**src/rtl/gray_conv_pkg.sv**
```systemverilog
// Shared definitions for the dual-channel Gray/binary converter arbiter.
// Holds the default word width, direction encodings, channel ids and the
// output-slot state type used by gray_conv_arbiter and gray_xlate.
package gray_conv_pkg;

  localparam int WIDTH_DEF = 4;

  // Direction bit carried with each request
  localparam logic MODE_BIN2GRAY = 1'b0;
  localparam logic MODE_GRAY2BIN = 1'b1;

  // Channel ids as reported on resp_id
  localparam logic CH0 = 1'b0;
  localparam logic CH1 = 1'b1;

  // Single-entry output slot
  typedef enum logic {
    SLOT_EMPTY = 1'b0,
    SLOT_FULL  = 1'b1
  } slot_state_t;

endpackage

```
**src/rtl/gray_xlate.sv**
```systemverilog
// Combinational WIDTH-bit binary<->Gray converter, mode selects direction.
// Latency: none (pure combinational).
// Backpressure: n/a.
// Ports: mode (0 = bin->gray, 1 = gray->bin), din (input word), dout (result).
module gray_xlate
  import gray_conv_pkg::*;
#(
  parameter int WIDTH = WIDTH_DEF
) (
  input  logic             mode,
  input  logic [WIDTH-1:0] din,
  output logic [WIDTH-1:0] dout
);

  logic [WIDTH-1:0] b2g;
  logic [WIDTH-1:0] g2b;

  always_comb begin
    b2g = din ^ (din >> 1);
    // Each binary bit is the XOR of all Gray bits from itself up to the MSB;
    // expressing it as a reduction avoids a self-referencing ripple vector.
    g2b = '0;
    for (int k = 0; k < WIDTH; k++) begin
      g2b[k] = ^(din >> k);
    end
    dout = (mode == MODE_GRAY2BIN) ? g2b : b2g;
  end

endmodule

```
**src/rtl/gray_conv_arbiter.sv**
```systemverilog
// Round-robin arbiter sharing one Gray/binary converter between two channels.
// Latency: 1 cycle from accept to resp_valid/resp_data; 1 word/cycle sustained.
// Backpressure: req_ready drops to 00 while the result slot is full and resp_ready=0.
// Ports: clk, reset (async active-high); req_valid/req_ready/req_data0/req_data1/
//   req_mode per-channel request handshake; resp_valid/resp_ready/resp_data/resp_id
//   result handshake. Optional busy_cnt0/busy_cnt1 transfer counters are present
//   only when GRAY_ARB_COUNT_EN is defined.
module gray_conv_arbiter
  import gray_conv_pkg::*;
#(
  parameter int WIDTH = WIDTH_DEF
) (
  input  logic             clk,
  input  logic             reset,
  input  logic [1:0]       req_valid,
  output logic [1:0]       req_ready,
  input  logic [WIDTH-1:0] req_data0,
  input  logic [WIDTH-1:0] req_data1,
  input  logic [1:0]       req_mode,
  output logic             resp_valid,
  input  logic             resp_ready,
  output logic [WIDTH-1:0] resp_data,
  output logic             resp_id
`ifdef GRAY_ARB_COUNT_EN
  ,
  output logic [7:0]       busy_cnt0,
  output logic [7:0]       busy_cnt1
`endif
);

  slot_state_t      state;
  logic             last_id;
  logic             can_load;
  logic [1:0]       grant;
  logic             xfer;
  logic             sel;
  logic [WIDTH-1:0] mux_data;
  logic             mux_mode;
  logic [WIDTH-1:0] conv_data;

  always_comb begin
    // Slot accepts a new word when empty, or when the current one is popped now.
    can_load = (state == SLOT_EMPTY) || resp_ready;
    // On a tie the channel not served last wins; otherwise the lone requester.
    if (req_valid == 2'b11) begin
      grant = (last_id == CH0) ? 2'b10 : 2'b01;
    end else begin
      grant = req_valid;
    end
    req_ready = can_load ? grant : 2'b00;
    xfer      = |req_ready;
    sel       = req_ready[1];
    mux_data  = sel ? req_data1 : req_data0;
    mux_mode  = req_mode[sel];
  end

  gray_xlate #(
    .WIDTH (WIDTH)
  ) u_xlate (
    .mode (mux_mode),
    .din  (mux_data),
    .dout (conv_data)
  );

  always_ff @(posedge clk or posedge reset) begin
    if (reset) begin
      state     <= SLOT_EMPTY;
      resp_data <= '0;
      resp_id   <= CH0;
      last_id   <= CH1;
    end else begin
      case (state)
        SLOT_EMPTY: begin
          if (xfer) begin
            state     <= SLOT_FULL;
            resp_data <= conv_data;
            resp_id   <= sel;
            last_id   <= sel;
          end
        end
        SLOT_FULL: begin
          // A push while full only happens alongside a pop, so the new word
          // simply replaces the old one and the slot stays full.
          if (xfer) begin
            resp_data <= conv_data;
            resp_id   <= sel;
            last_id   <= sel;
          end else if (resp_ready) begin
            state <= SLOT_EMPTY;
          end
        end
        default: state <= SLOT_EMPTY;
      endcase
    end
  end

  assign resp_valid = (state == SLOT_FULL);

`ifdef GRAY_ARB_COUNT_EN
  always_ff @(posedge clk or posedge reset) begin
    if (reset) begin
      busy_cnt0 <= 8'd0;
      busy_cnt1 <= 8'd0;
    end else if (xfer) begin
      if (sel == CH0) begin
        busy_cnt0 <= busy_cnt0 + 8'd1;
      end else begin
        busy_cnt1 <= busy_cnt1 + 8'd1;
      end
    end
  end
`endif

endmodule

```
**config.mk**
```make
export PLATFORM = ihp-sg13g2
export DESIGN_NAME = gray_conv_arbiter
export DESIGN_NICKNAME = d
export VERILOG_FILES = /design/src/rtl/gray_conv_pkg.sv /design/src/rtl/gray_xlate.sv /design/src/rtl/gray_conv_arbiter.sv
export SDC_FILE = /design/constraint.sdc
export NUM_CORES = 1
export LEC_CHECK = 0
export ABC_CLOCK_PERIOD_IN_PS = 1200
export CORE_AREA = 18 18 81 84
export DETAILED_ROUTE_END_ITERATION = 7
export DIE_AREA = 0 0 99 102
export DONT_BUFFER_PORTS = 1
export GPL_TIMING_DRIVEN = 0
export PLACE_DENSITY_LB_ADDON = 0.08
export SYNTH_ARGS = -nofsm -noshare
export SYNTH_HDL_FRONTEND = slang
export SYNTH_SLANG_ARGS = --single-unit
export TNS_END_PERCENT = 30
```
**constraint.sdc**
```tcl
create_clock -name clk -period 1.2 [get_ports clk]
set_input_delay 0.24 -clock clk [delete_from_list [all_inputs] [get_ports clk]]
set_output_delay 0.24 -clock clk [all_outputs]
set_load 0.02 [all_outputs]
```
* Word-level counts from Yosys, hierarchy flattened
Index checks and enable logic that the tools add are counted.
Cells by class: magnitude comparators 1, equality and inequality tests 1, multiplexer cells 13, bitwise gates (word level) 2, reduce and logical (&&, ||, !) cells 6
Operator list (number):
- 4-bit XOR reduction | 4
- 4-bit 2-to-1 mux | 3
- 1-bit 2-to-1 mux | 6
- 2-bit 2-to-1 mux | 3
- 4-bit by 3-bit XOR with 4-bit output | 1
- 2-bit equality test, second input constant | 1
- 1-bit by 2-bit less-than comparator with 1-bit output, second input constant | 1
- 1-bit case mux with 2 select lines | 1
- 2-bit OR reduction | 1
- 1-bit logical OR | 1
- 1-bit inverter | 1
Word-level totals: flip-flop bits (word level) 7, output and inout bits 8

* Depth between registers and ports, before layout
Gate-level depths: netlist of run 1.
depth after elaboration 7, gate-level depth with buffers 5, mapped depth without buffers 5

* Hierarchy
From an unflattened synthesis of run 1, not the netlist that was laid out.
Second synthesis, totals: cells, all modules 37, area, all modules 731.2 µm²
Modules (own cells, without submodules):
- gray_conv_arbiter | times used 1, cells an instance 29, area an instance 636.9 µm², sequential area each 342.9 µm²
- gray_xlate | times used 1, cells an instance 8, area an instance 94.3 µm², sequential area each 0.0 µm²

* Least setup slack after synthesis of run 1
Ideal clock, no wire load.
kind input -> register, from in resp_ready, to reg resp_data[2], setup time 122 ps, arrival 895 ps, required time 1078 ps, slack 184 ps, stages on the path 5, buffers on the path 0, path through nand2b_2 -> nand3_1 -> inv_2 -> mux2_1 -> mux2_1
Between the ends: elaborated cells on any way between the ends 10, classes of those cells mux (6); bitwise (1); reduce/logical (3)
RTL lines:
- start: declaration | RTL line gray_conv_arbiter.sv:21 | input logic resp_ready,
- 1-bit logical OR | RTL line gray_conv_arbiter.sv:43 | can_load = (state == SLOT_EMPTY) || resp_ready;
- 2-bit 2-to-1 mux | RTL line gray_conv_arbiter.sv:50 | req_ready = can_load ? grant : 2'b00;
- via req_ready[0] | RTL line gray_conv_arbiter.sv:16 | output logic [1:0] req_ready,
- 2-bit OR reduction | RTL line gray_conv_arbiter.sv:51 | xfer = |req_ready;
- end signal: assignment | RTL line gray_conv_arbiter.sv:76 | resp_data <= conv_data;
- end signal: assignment | RTL line gray_conv_arbiter.sv:85 | resp_data <= conv_data;
- end: declaration | RTL line gray_conv_arbiter.sv:22 | output logic [WIDTH-1:0] resp_data,
The timed path passes the listed nets, and every way through them passes these cells. The select of a mux whose other input is x is not followed. A chain may end at the register's enable or synchronous reset.

* Worst setup path in the final report of run 1
from reg state, in the netlist resp_valid, to reg resp_data[2]
Between the ends: elaborated cells on any way between the ends 11, classes of those cells mux (6); bitwise (2); reduce/logical (3)
RTL lines:
- start: declaration | RTL line gray_conv_arbiter.sv:31 | slot_state_t state;
- start signal: assignment | RTL line gray_conv_arbiter.sv:67 | state <= SLOT_EMPTY;
- start signal: assignment | RTL line gray_conv_arbiter.sv:75 | state <= SLOT_FULL;
- start signal: assignment | RTL line gray_conv_arbiter.sv:89 | state <= SLOT_EMPTY;
- 1-bit inverter
- 1-bit logical OR | RTL line gray_conv_arbiter.sv:43
- 2-bit 2-to-1 mux | RTL line gray_conv_arbiter.sv:50
- via req_ready[0] | RTL line gray_conv_arbiter.sv:16
- 2-bit OR reduction | RTL line gray_conv_arbiter.sv:51
The timed path passes the listed nets, and every way through them passes these cells. The select of a mux whose other input is x is not followed.

==> results.sh, run 1 <==
export IMPL_outcome="complete, no violations"
export IMPL_cpPeakStageDelay_ns=0.22
export IMPL_die_y_um=102
export IMPL_hp_class="input port to flop"
export IMPL_ant_nets=0
export IMPL_grt_usage_pct=2.42
export IMPL_grt_pass1_wl_mm=2.40
export IMPL_wl_per_cell_um=35.3
export IMPL_path_class="flop to flop"
export IMPL_max_freq_ghz=0.937
export IMPL_crit_family="multiplexers"
export IMPL_reg2reg_from="resp_valid"
export IMPL_clock_skew_ns=0.000136
export IMPL_instances_no_fill=47
export IMPL_grt_max_degree=8
export IMPL_setup_violations=0
export IMPL_path_common_cell="mux2_1"
export IMPL_fin_tns_setup_ns=0
export IMPL_wl_metal2_um=995
export IMPL_cp_arrival_ns=1.11
export IMPL_min_period_ns=1.07
export IMPL_grt_ovfl_total=0
export IMPL_dr_wl_metal4_um=24
export IMPL_drive_gt1_share_pct=14.9
export IMPL_clk_latency_ns=0.15
export IMPL_drv_fanout=0
export IMPL_pwr_density_cell_nw_per_um2=795
export IMPL_critical_path_cell_count=5
export IMPL_metal3WireLength_um=638
export IMPL_clockRootBuffer="buf_2"
export IMPL_slowest_stage="dfrbpq_2"
export IMPL_pin_count=23
export IMPL_irDropWorstVdd_mv=2.93
export IMPL_synth_cell_types=14
export IMPL_drc=0
export IMPL_ff2ff_setup_slack_ns=0.13
export IMPL_p_leak_nw=199
export IMPL_r2r_worst_path_cells=5
export IMPL_synthesis_yosys_warnings=1
export IMPL_diodes=0
export IMPL_rsz0062_at_grt="false"
export IMPL_finalHoldViolCount=0
export IMPL_cts_resized_gates=0
export IMPL_cts_buffers_inserted=3
export IMPL_dr_first_iter_drc_count=26
export IMPL_seq_area_frac_synth_pct=44.9
export IMPL_max_slew_margin_pct=90.4
export IMPL_synth_area_per_cell_um2=17.8
export IMPL_worst_slack_ns=0.132
export IMPL_path_clk_slew_ns=0.05
export IMPL_syn_area_um2=764
export IMPL_path_buf_inv=1
export IMPL_required_ns=1.24
export IMPL_endpoint="resp_data[2]"
export IMPL_r2r_end="resp_data[2]"
export IMPL_synth_nets=58
export IMPL_coreArea_um2=4010
export IMPL_place_hpwl_mm=1.45
export IMPL_antenna_found_initial=0
export IMPL_maxSlewViolCount=0
export IMPL_total_power_mw=0.636
export IMPL_worstSetupEndpointType="flop"
export IMPL_dp_cells=43
export IMPL_netlist_instances=43
export IMPL_cts_hold_buf=0
export IMPL_start_util_pct=19.0
export IMPL_drv_cap=0
export IMPL_final_nets=63
export IMPL_max_clock_path_buffers=2
export IMPL_firstDrtPassIters=3
export IMPL_critPathMaxFanout=5
export IMPL_tritoncts="built"
export IMPL_top_layer="Metal4"
export IMPL_worst_slew_pin_slew_ns=0.242
export IMPL_gp_congestion=0.482
export IMPL_fp_dieArea_um2=10100
export IMPL_die_w_um=99
export IMPL_cp_startpoint="resp_valid"
export IMPL_cts_htree_levels=1
export IMPL_postCtsSetupBuffers=0
export IMPL_synthToLayoutAreaGrowth_pct=4.75
export IMPL_crit_chain="nand2b_2, nand3_1, inv_2, mux2_1, mux2_1"
export IMPL_io_buffer_count=0
export IMPL_finalWirelength_mm=1.66
export IMPL_grt_pass1_vias=306
export IMPL_min_period_over_period_pct=89.0
export IMPL_vias=272
export IMPL_vias_per_cell=5.79
export IMPL_cts_sinks=7
export IMPL_ys_ff_latch=7
export IMPL_cp_start_kind="flop"
export IMPL_post_place_ws_ns=0.0476
export IMPL_tap_cells=0
export IMPL_num_rows=17
==> layout make-up <==
class | count | area [um2]
Clock inverter | 1 | 5.44
Multi-Input combinational cell | 32 | 397
Inverter | 4 | 25.4
Sequential cell | 7 | 345
Clock buffer | 3 | 27.2
Fill cell | 302 | 3210
==> Yosys cell counts <==
cell / n / area [um2]
xor2_1: 5 / 72.6
dfrbpq_1: 7 / 343
nor2_1: 1 / 7.26
xnor2_1: 4 / 58.1
nand2_1: 5 / 36.3
nand2b_1: 1 / 9.07
inv_1: 3 / 16.3
nand3_1: 4 / 36.3
a21o_1: 2 / 25.4
a22oi_1: 1 / 10.8
mux2_1: 6 / 109
inv_2: 1 / 7.26
a21oi_1: 2 / 18.1
nand2b_2: 1 / 14.5
==> through the flow <==
step | hold slack (ns) | cell area, um2 | utilization, %
after floorplan | 0.278 | 764 | -
after global placement | 0.296 | 764 | 19.0
after detailed placement | 0.303 | 764 | 19.0
after CTS | 0.196 | 797 | 19.9
after global routing | 0.195 | 800 | 20.0
final | 0.203 | 800 | 20.0
==> placed cells by master, fill, tap and decap left out <==
cell,instances
buf_2,3
nand2b_1,1
nand2_1,5
a21oi_1,2
a22oi_1,1
dfrbpq_1,6
xor2_1,5
a21o_1,2
mux2_1,6
nand2b_2,1
nand3_1,4
inv_1,3
xnor2_1,4
nor2_1,1
inv_2,2
dfrbpq_2,1
==> power breakdown <==
group	switching, mW	internal, mW
combinational	0.0423	0.0580
clock	0.0549	0.0519
sequential	0.0513	0.378
==> routing by layer <==
| metal | global-route usage [%] | vias up |
|---|---|---|
| Metal1 | - | 156 |
| Metal2 | 6.82 | 112 |
| Metal3 | 3.23 | 4 |
| Metal4 | 0 | 0 |
| Metal5 | 0 | - |
==> cell families (layout without fill, tap and decap cells) <==
logic type / count (synthesis) / in the layout / synth area share (%)
buf+inv: 4 / 8 / 3.09
xor+xnor: 9 / 9 / 17.1
mux: 6 / 6 / 14.3
simple gates: 12 / 12 / 13.5
compound gates: 5 / 5 / 7.12
flops: 7 / 7 / 44.9
==> registers in the layout (all words and copies together), names as in the netlist <==
name and flops:
resp_data 4, last_id 1, resp_valid 1, resp_id 1
==> worst min-delay path by stage <==
stage	from	end	slack [ns]	cells after the start
after floorplan	last_id	last_id	0.28	2
after global placement	last_id	last_id	0.30	2
after detailed placement	last_id	last_id	0.30	2
after CTS	req_valid[1]	resp_valid	0.20	2
after global routing	req_valid[1]	resp_valid	0.20	2
final	req_valid[1]	resp_valid	0.20	2
Power figures use the tool's default switching activity.
==> run 2: changes to the inputs <==
ABC_AREA = 1   (was unset)
HOLD_SLACK_MARGIN = 0.02   (was unset)
==> run 2 against run 1 <==
- combinational power grew to 3.1 times the previous value
- area after synthesis grew 28%
- setup slack lost 0.12 ns
- cell count grew 100%
- largest power group unchanged
- clock skew grew 0.0034 ns
- hold slack gained 0.088 ns
- synthesized cell count grew 84%
- non-clock buffer count grew 15
- sequential power grew 22%
- die area is the same
==> results.sh, run 2 <==
export IMPL_cp_startpoint="last_id"
export IMPL_grt_usage_pct=3.12
export IMPL_required_ns=1.24
export IMPL_r2r_worst_path_cells=12
export IMPL_top_register="resp_data"
export IMPL_grt_pass1_vias=520
export IMPL_diodes=0
export IMPL_critPathMaxFanout=8
export IMPL_max_clock_path_buffers=2
export IMPL_worstSetupEndpointType="flop"
export IMPL_post_place_ws_ns=-0.295
export IMPL_maxSlewViolCount=0
export IMPL_path_common_cell="nand2_2"
export IMPL_endpoint="resp_data[0]"
export IMPL_antenna_found_initial=0
export IMPL_wl_per_cell_um=22.3
export IMPL_synth_top_area_share_pct=35.1
export IMPL_dr_first_iter_drc_count=12
export IMPL_cts_sinks=7
export IMPL_crit_chain="nand2_2, nand2_2, buf_8, nand2_2, buf_8, buf_16, o21ai_1, nand3_1, nand2_1, nand2_2, nand2_2, nand2_2"
export IMPL_synth_area_per_cell_um2=12.4
export IMPL_cts_hold_buf=0
export IMPL_cts_htree_levels=1
export IMPL_coreArea_um2=4010
export IMPL_io_buffer_count=0
export IMPL_fillCellCount=285
export IMPL_r2r_end="resp_data[0]"
export IMPL_outcome="complete, no violations"
export IMPL_syn_area_um2=978
export IMPL_cp_arrival_ns=1.23
export IMPL_max_slew_margin_pct=92.2
export IMPL_setup_violations=0
export IMPL_final_util_pct=29.9
export IMPL_ys_flop_type="dfrbpq_1"
export IMPL_largest_reg_flops=4
export IMPL_p_leak_nw=181
export IMPL_reg2reg_from="last_id"
export IMPL_max_freq_ghz=0.846
export IMPL_finalWirelength_mm=2.14
export IMPL_cp_start_kind="flop"
export IMPL_start_util_pct=24.4
export IMPL_multi_input_area_um2=550
export IMPL_place_area_um2=1000
export IMPL_drc=0
export IMPL_clockRootBuffer="buf_2"
export IMPL_vias=497
export IMPL_worst_slew_pin_slew_ns=0.196
export IMPL_num_rows=17
export IMPL_gp_congestion=0.475
export IMPL_netlist_instances=79
export IMPL_grt_pass1_wl_mm=3.24
export IMPL_grt_max_degree=9
export IMPL_synthesis_yosys_warnings=1
export IMPL_rsz0062_at_grt="true"
export IMPL_finalHoldViolCount=0
export IMPL_hold_ws_ns=0.291
export IMPL_synth_cell_types=17
export IMPL_wl_metal2_mm=1.18
export IMPL_die_y_um=102
export IMPL_pwr_density_cell_nw_per_um2=788
export IMPL_slowest_stage="dfrbpq_2"
export IMPL_cpPeakStageDelay_ns=0.20
export IMPL_fp_dieArea_um2=10100
export IMPL_hp_class="input port to flop"
export IMPL_ant_nets=0
export IMPL_irDropWorstVdd_mv=3.27
export IMPL_grt_ovfl_total=0
export IMPL_drv_fanout=0
export IMPL_final_nets=112
export IMPL_drive_gt1_share_pct=31.3
export IMPL_dr_wl_metal4_um=0
export IMPL_clock_skew_ns=0.00353
export IMPL_place_hpwl_mm=1.72
export IMPL_firstDrtPassIters=3
export IMPL_tritoncts="built"
export IMPL_ff2ff_setup_slack_ns=0.02
export IMPL_top_layer="Metal3"
export IMPL_fin_area_um2=1200
export IMPL_synth_most_common_cell="nand2_1"
export IMPL_die_w_um=99
export IMPL_layout_commonest_cell="nand2_1"
export IMPL_yosysTopAreaCell="dfrbpq_1"
export IMPL_metal3WireLength_um=959
export IMPL_worst_slack_ns=0.0174
export IMPL_synthToLayoutAreaGrowth_pct=22.4
export IMPL_seq_area_frac_synth_pct=35.1
export IMPL_layout_common_cells="19 x nand2_1, 13 x nand2_2, 10 x nand3_1, 9 x inv_1, 9 x buf_1"
export IMPL_drv_cap=0
export IMPL_vias_per_cell=5.18
export IMPL_synth_nets=94
export IMPL_cts_buffers_inserted=3
export IMPL_synth_area_leaders="dfrbpq_1 35%, nand2_1 18%, nand3_1 9.3%, nand2_2 8.9%, inv_1 5.6%"
export IMPL_min_period_ns=1.18
export IMPL_pin_count=23
export IMPL_path_class="flop to flop"
export IMPL_path_clk_slew_ns=0.05
export IMPL_ys_top_cells_by_count="24 x nand2_1, 10 x inv_1, 10 x nand3_1"
export IMPL_ys_ff_latch=7
export IMPL_clk_latency_ns=0.15
export IMPL_seq_area_um2=347
export IMPL_min_period_over_period_pct=98.5
export IMPL_tap_cells=0
[run 2: routing by layer]
metal,vias to the layer above,track usage (%)
Metal4,0,0
Metal2,216,7.85
Metal5,-,0
Metal1,281,-
Metal3,0,4.91
[run 2: timing repair]
action                     in CTS  in global routing
setup endpoints to repair       7                  3
pin swaps                       5                 10
setup buffers                   4                  6
gates resized for setup         9                 11
cloned                          0                  0
[run 2: where the power goes]
part           switching, mW  internal, mW  total [mW]
logic                  0.159         0.155       0.314
clock network         0.0562        0.0519       0.108
registers             0.0848         0.437       0.522
total                  0.300         0.644       0.944
[run 2: area by class of cell]
class                   count  share of cell area (%)
clock inverters             1                   0.455
inverters                  12                    6.06
clock buffers               3                    2.27
repair buffers             13                    13.2
plain buffers               2                    3.18
multi-input cells          58                    45.9
flip-flops and latches      7                    28.9
[run 2: how the worst min path moves through the flow]
stage | startpoint | to | cells past startpoint
final | req_data0[3] | resp_data[3] | 3
after global routing | req_valid[0] | resp_id | 2
after CTS | req_valid[0] | resp_id | 2
after detailed placement | last_id | last_id | 1
after global placement | last_id | last_id | 1
after floorplan | last_id | last_id | 1
[run 2: critical path, delay by kind of cell (launching register included)]
family	cells	cell delay (ns)
buffers and inverters	3	0.23
AND/OR/NAND/NOR	8	0.48
AO/OA/AOI/OAI	1	0.17
flip-flops	1	0.20
[run 2: metrics by stage]
step           setup TNS (ns)  instances  power, mW
2_1_floorplan               0         79      0.700
3_3_place_gp          -0.0145         79      0.756
4_1_cts                     0         90      0.909
5_1_grt                -0.119         96       1.01
6_report                    0         96      0.944
3_5_place_dp            -1.40         82      0.766
[run 2: logic make-up after synthesis]
logic type | share of synthesized area (%)
buf+inv | 10.9
xor+xnor | 2.97
simple gates | 43.6
compound gates | 5.56
mux | 1.86
flops | 35.1
==> run 3: changes to the inputs <==
SETUP_SLACK_MARGIN = 0.15   (was unset)
==> run 3 against run 2 <==
- sequential share of layout area decreased by 1.6 points
- register-to-register slack improved by 0.04 ns
- clock skew decreased by 0.0030 ns
- highest routed layer is now Metal4
- critical endpoint is now resp_data[1]
- non-clock buffer count increased by 9
==> results.sh, run 3 (synthesis gave the netlist of run 2 again) <==
export IMPL_hp_start="req_valid[0]"
export IMPL_wl_per_cell_um=21.2
export IMPL_gp_congestion=0.477
export IMPL_diodes=0
export IMPL_firstDrtPassIters=4
export IMPL_cts_buffers_inserted=3
export IMPL_die_y_um=102
export IMPL_antenna_found_initial=0
export IMPL_layout_common_cells="21 x nand2_1, 17 x buf_1, 11 x nand2_2, 10 x inv_1, 10 x nand3_1"
export IMPL_post_place_ws_ns=-0.308
export IMPL_io_buffer_count=0
export IMPL_worstSetupEndpointType="flop"
export IMPL_grt_ovfl_total=0
export IMPL_critPathMaxFanout=8
export IMPL_tritoncts="built"
export IMPL_maxSlewViolCount=0
export IMPL_cts_sinks=7
export IMPL_setup_violations=0
export IMPL_hold_path_end="resp_id"
export IMPL_r2r_worst_path_cells=11
export IMPL_hp_class="input port to flop"
export IMPL_tap_cells=0
export IMPL_clock_skew_ns=0.000495
export IMPL_cts_htree_levels=1
export IMPL_drc=0
export IMPL_cp_arrival_ns=1.17
export IMPL_drive_gt1_share_pct=25.7
export IMPL_fp_dieArea_um2=10100
export IMPL_final_nets=121
export IMPL_fillCellCount=286
export IMPL_pin_count=23
export IMPL_max_clock_path_buffers=2
export IMPL_rsz0062_at_grt="true"
export IMPL_p_leak_nw=176
export IMPL_holdPathStages=2
export IMPL_dr_first_iter_drc_count=24
export IMPL_instances_no_fill=105
export IMPL_synthToLayoutAreaGrowth_pct=29.1
export IMPL_drv_cap=0
export IMPL_pwr_density_cell_nw_per_um2=761
export IMPL_num_rows=17
export IMPL_min_period_ns=1.14
export IMPL_dp_cells=82
export IMPL_finalWirelength_mm=2.23
export IMPL_ff2ff_setup_slack_ns=0.06
export IMPL_max_freq_ghz=0.878
export IMPL_path_class="flop to flop"
export IMPL_finalHoldViolCount=0
export IMPL_clk_latency_ns=0.15
export IMPL_top_register="resp_data"
export IMPL_required_ns=1.23
export IMPL_cp_start_kind="flop"
export IMPL_worst_slack_ns=0.0613
export IMPL_max_slew_margin_pct=92.0
export IMPL_ant_nets=0
export IMPL_min_period_over_period_pct=94.9
export IMPL_place_hpwl_mm=1.73
export IMPL_reg2reg_from="last_id"
export IMPL_coreArea_um2=4010
export IMPL_grt_max_degree=9
export IMPL_total_power_mw=0.961
export IMPL_clockRootBuffer="buf_2"
export IMPL_layout_commonest_cell="nand2_1"
export IMPL_path_clk_slew_ns=0.04
export IMPL_vias=531
export IMPL_grt_pass1_wl_mm=3.46
export IMPL_drv_fanout=0
export IMPL_start_util_pct=24.4
export IMPL_die_w_um=99
export IMPL_irDropWorstVdd_mv=2.65
export IMPL_worst_slew_pin_slew_ns=0.201
export IMPL_outcome="complete, no violations"
export IMPL_grt_pass1_vias=550
export IMPL_r2r_end="resp_data[1]"
export IMPL_vias_per_cell=5.06
export IMPL_grt_usage_pct=3.27
export IMPL_largest_reg_flops=4
-- run 3: cell types whose count changed in the layout (fill, tap and decap cells not counted) --
cell      change
inv_2         -1
nand2_1       +2
buf_1         +8
nand2_2       -2
buf_4         -1
dfrbpq_2      -1
buf_8         +1
inv_1         +1
dfrbpq_1      +1
buf_2         +1
-- run 3: cell type report --
type	count	area [um2]	share of cell area [%]
clock inverter	1	5.44	0.431
buffer	2	38.1	3.02
clock buffer	3	27.2	2.16
sequential	7	345	27.3
multi-input combinational	58	543	43.0
inverter	12	70.8	5.60
timing repair buffer	22	234	18.5
-- run 3: timing repair --
item / 4_1_cts / 5_1_grt
cloned: 0 / 0
hold endpoints to repair: 0 / 0
pin swaps: 8 / 6
gates resized for setup: 13 / 3
hold buffers: 0 / 0
setup endpoints to repair: 9 / 8
setup buffers: 18 / 1
-- run 3: worst max path at each step --
stage                 startpoint           end  slack, ns  cells after the start
finish                   last_id  resp_data[1]       0.06                     11
floorplan             resp_ready  resp_data[2]       0.18                      7
CTS                      last_id  resp_data[0]       0.05                     12
detailed placement  req_valid[0]  resp_data[2]      -0.31                     11
global route             last_id  resp_data[0]      -0.05                     13
global placement    req_valid[0]  resp_data[2]       0.05                      9
-- run 3: metrics by stage --
step | util [%] | hold slack, ns | TNS (ns) | instance area [um2]
after CTS | 30.9 | 0.300 | 0 | 1240
after global routing | 31.5 | 0.295 | -0.137 | 1260
final | 31.5 | 0.308 | 0 | 1260
after global placement | 24.4 | 0.327 | 0 | 980
after detailed placement | 25.0 | 0.327 | -1.57 | 1000
after floorplan | - | 0.310 | 0 | 980
-- run 3: critical path, stage by stage, from the launching register on --
cell	delay, ns
dfrbpq_1	0.19
nand2_2	0.06
nand2_2	0.05
buf_8	0.07
nand2_2	0.05
buf_8	0.09
buf_16	0.07
o21ai_1	0.14
nand2_1	0.11
buf_1	0.09
nand2_2	0.03
a22oi_1	0.05
-- run 3: per-layer routing --
layer   up-vias  wire [um]  global-route usage, %
Metal4        0         67                 0.0470
Metal2      221       1170                   8.04
Metal1      301          -                      -
Metal3        9        992                   5.28
Metal5        -          0                      0
-- run 3: where the power goes --
part           internal, mW  switching, mW  total, mW
Combinational         0.176          0.165      0.341
Sequential            0.435         0.0820      0.517
Clock                0.0518         0.0513      0.103
Total                 0.663          0.298      0.961
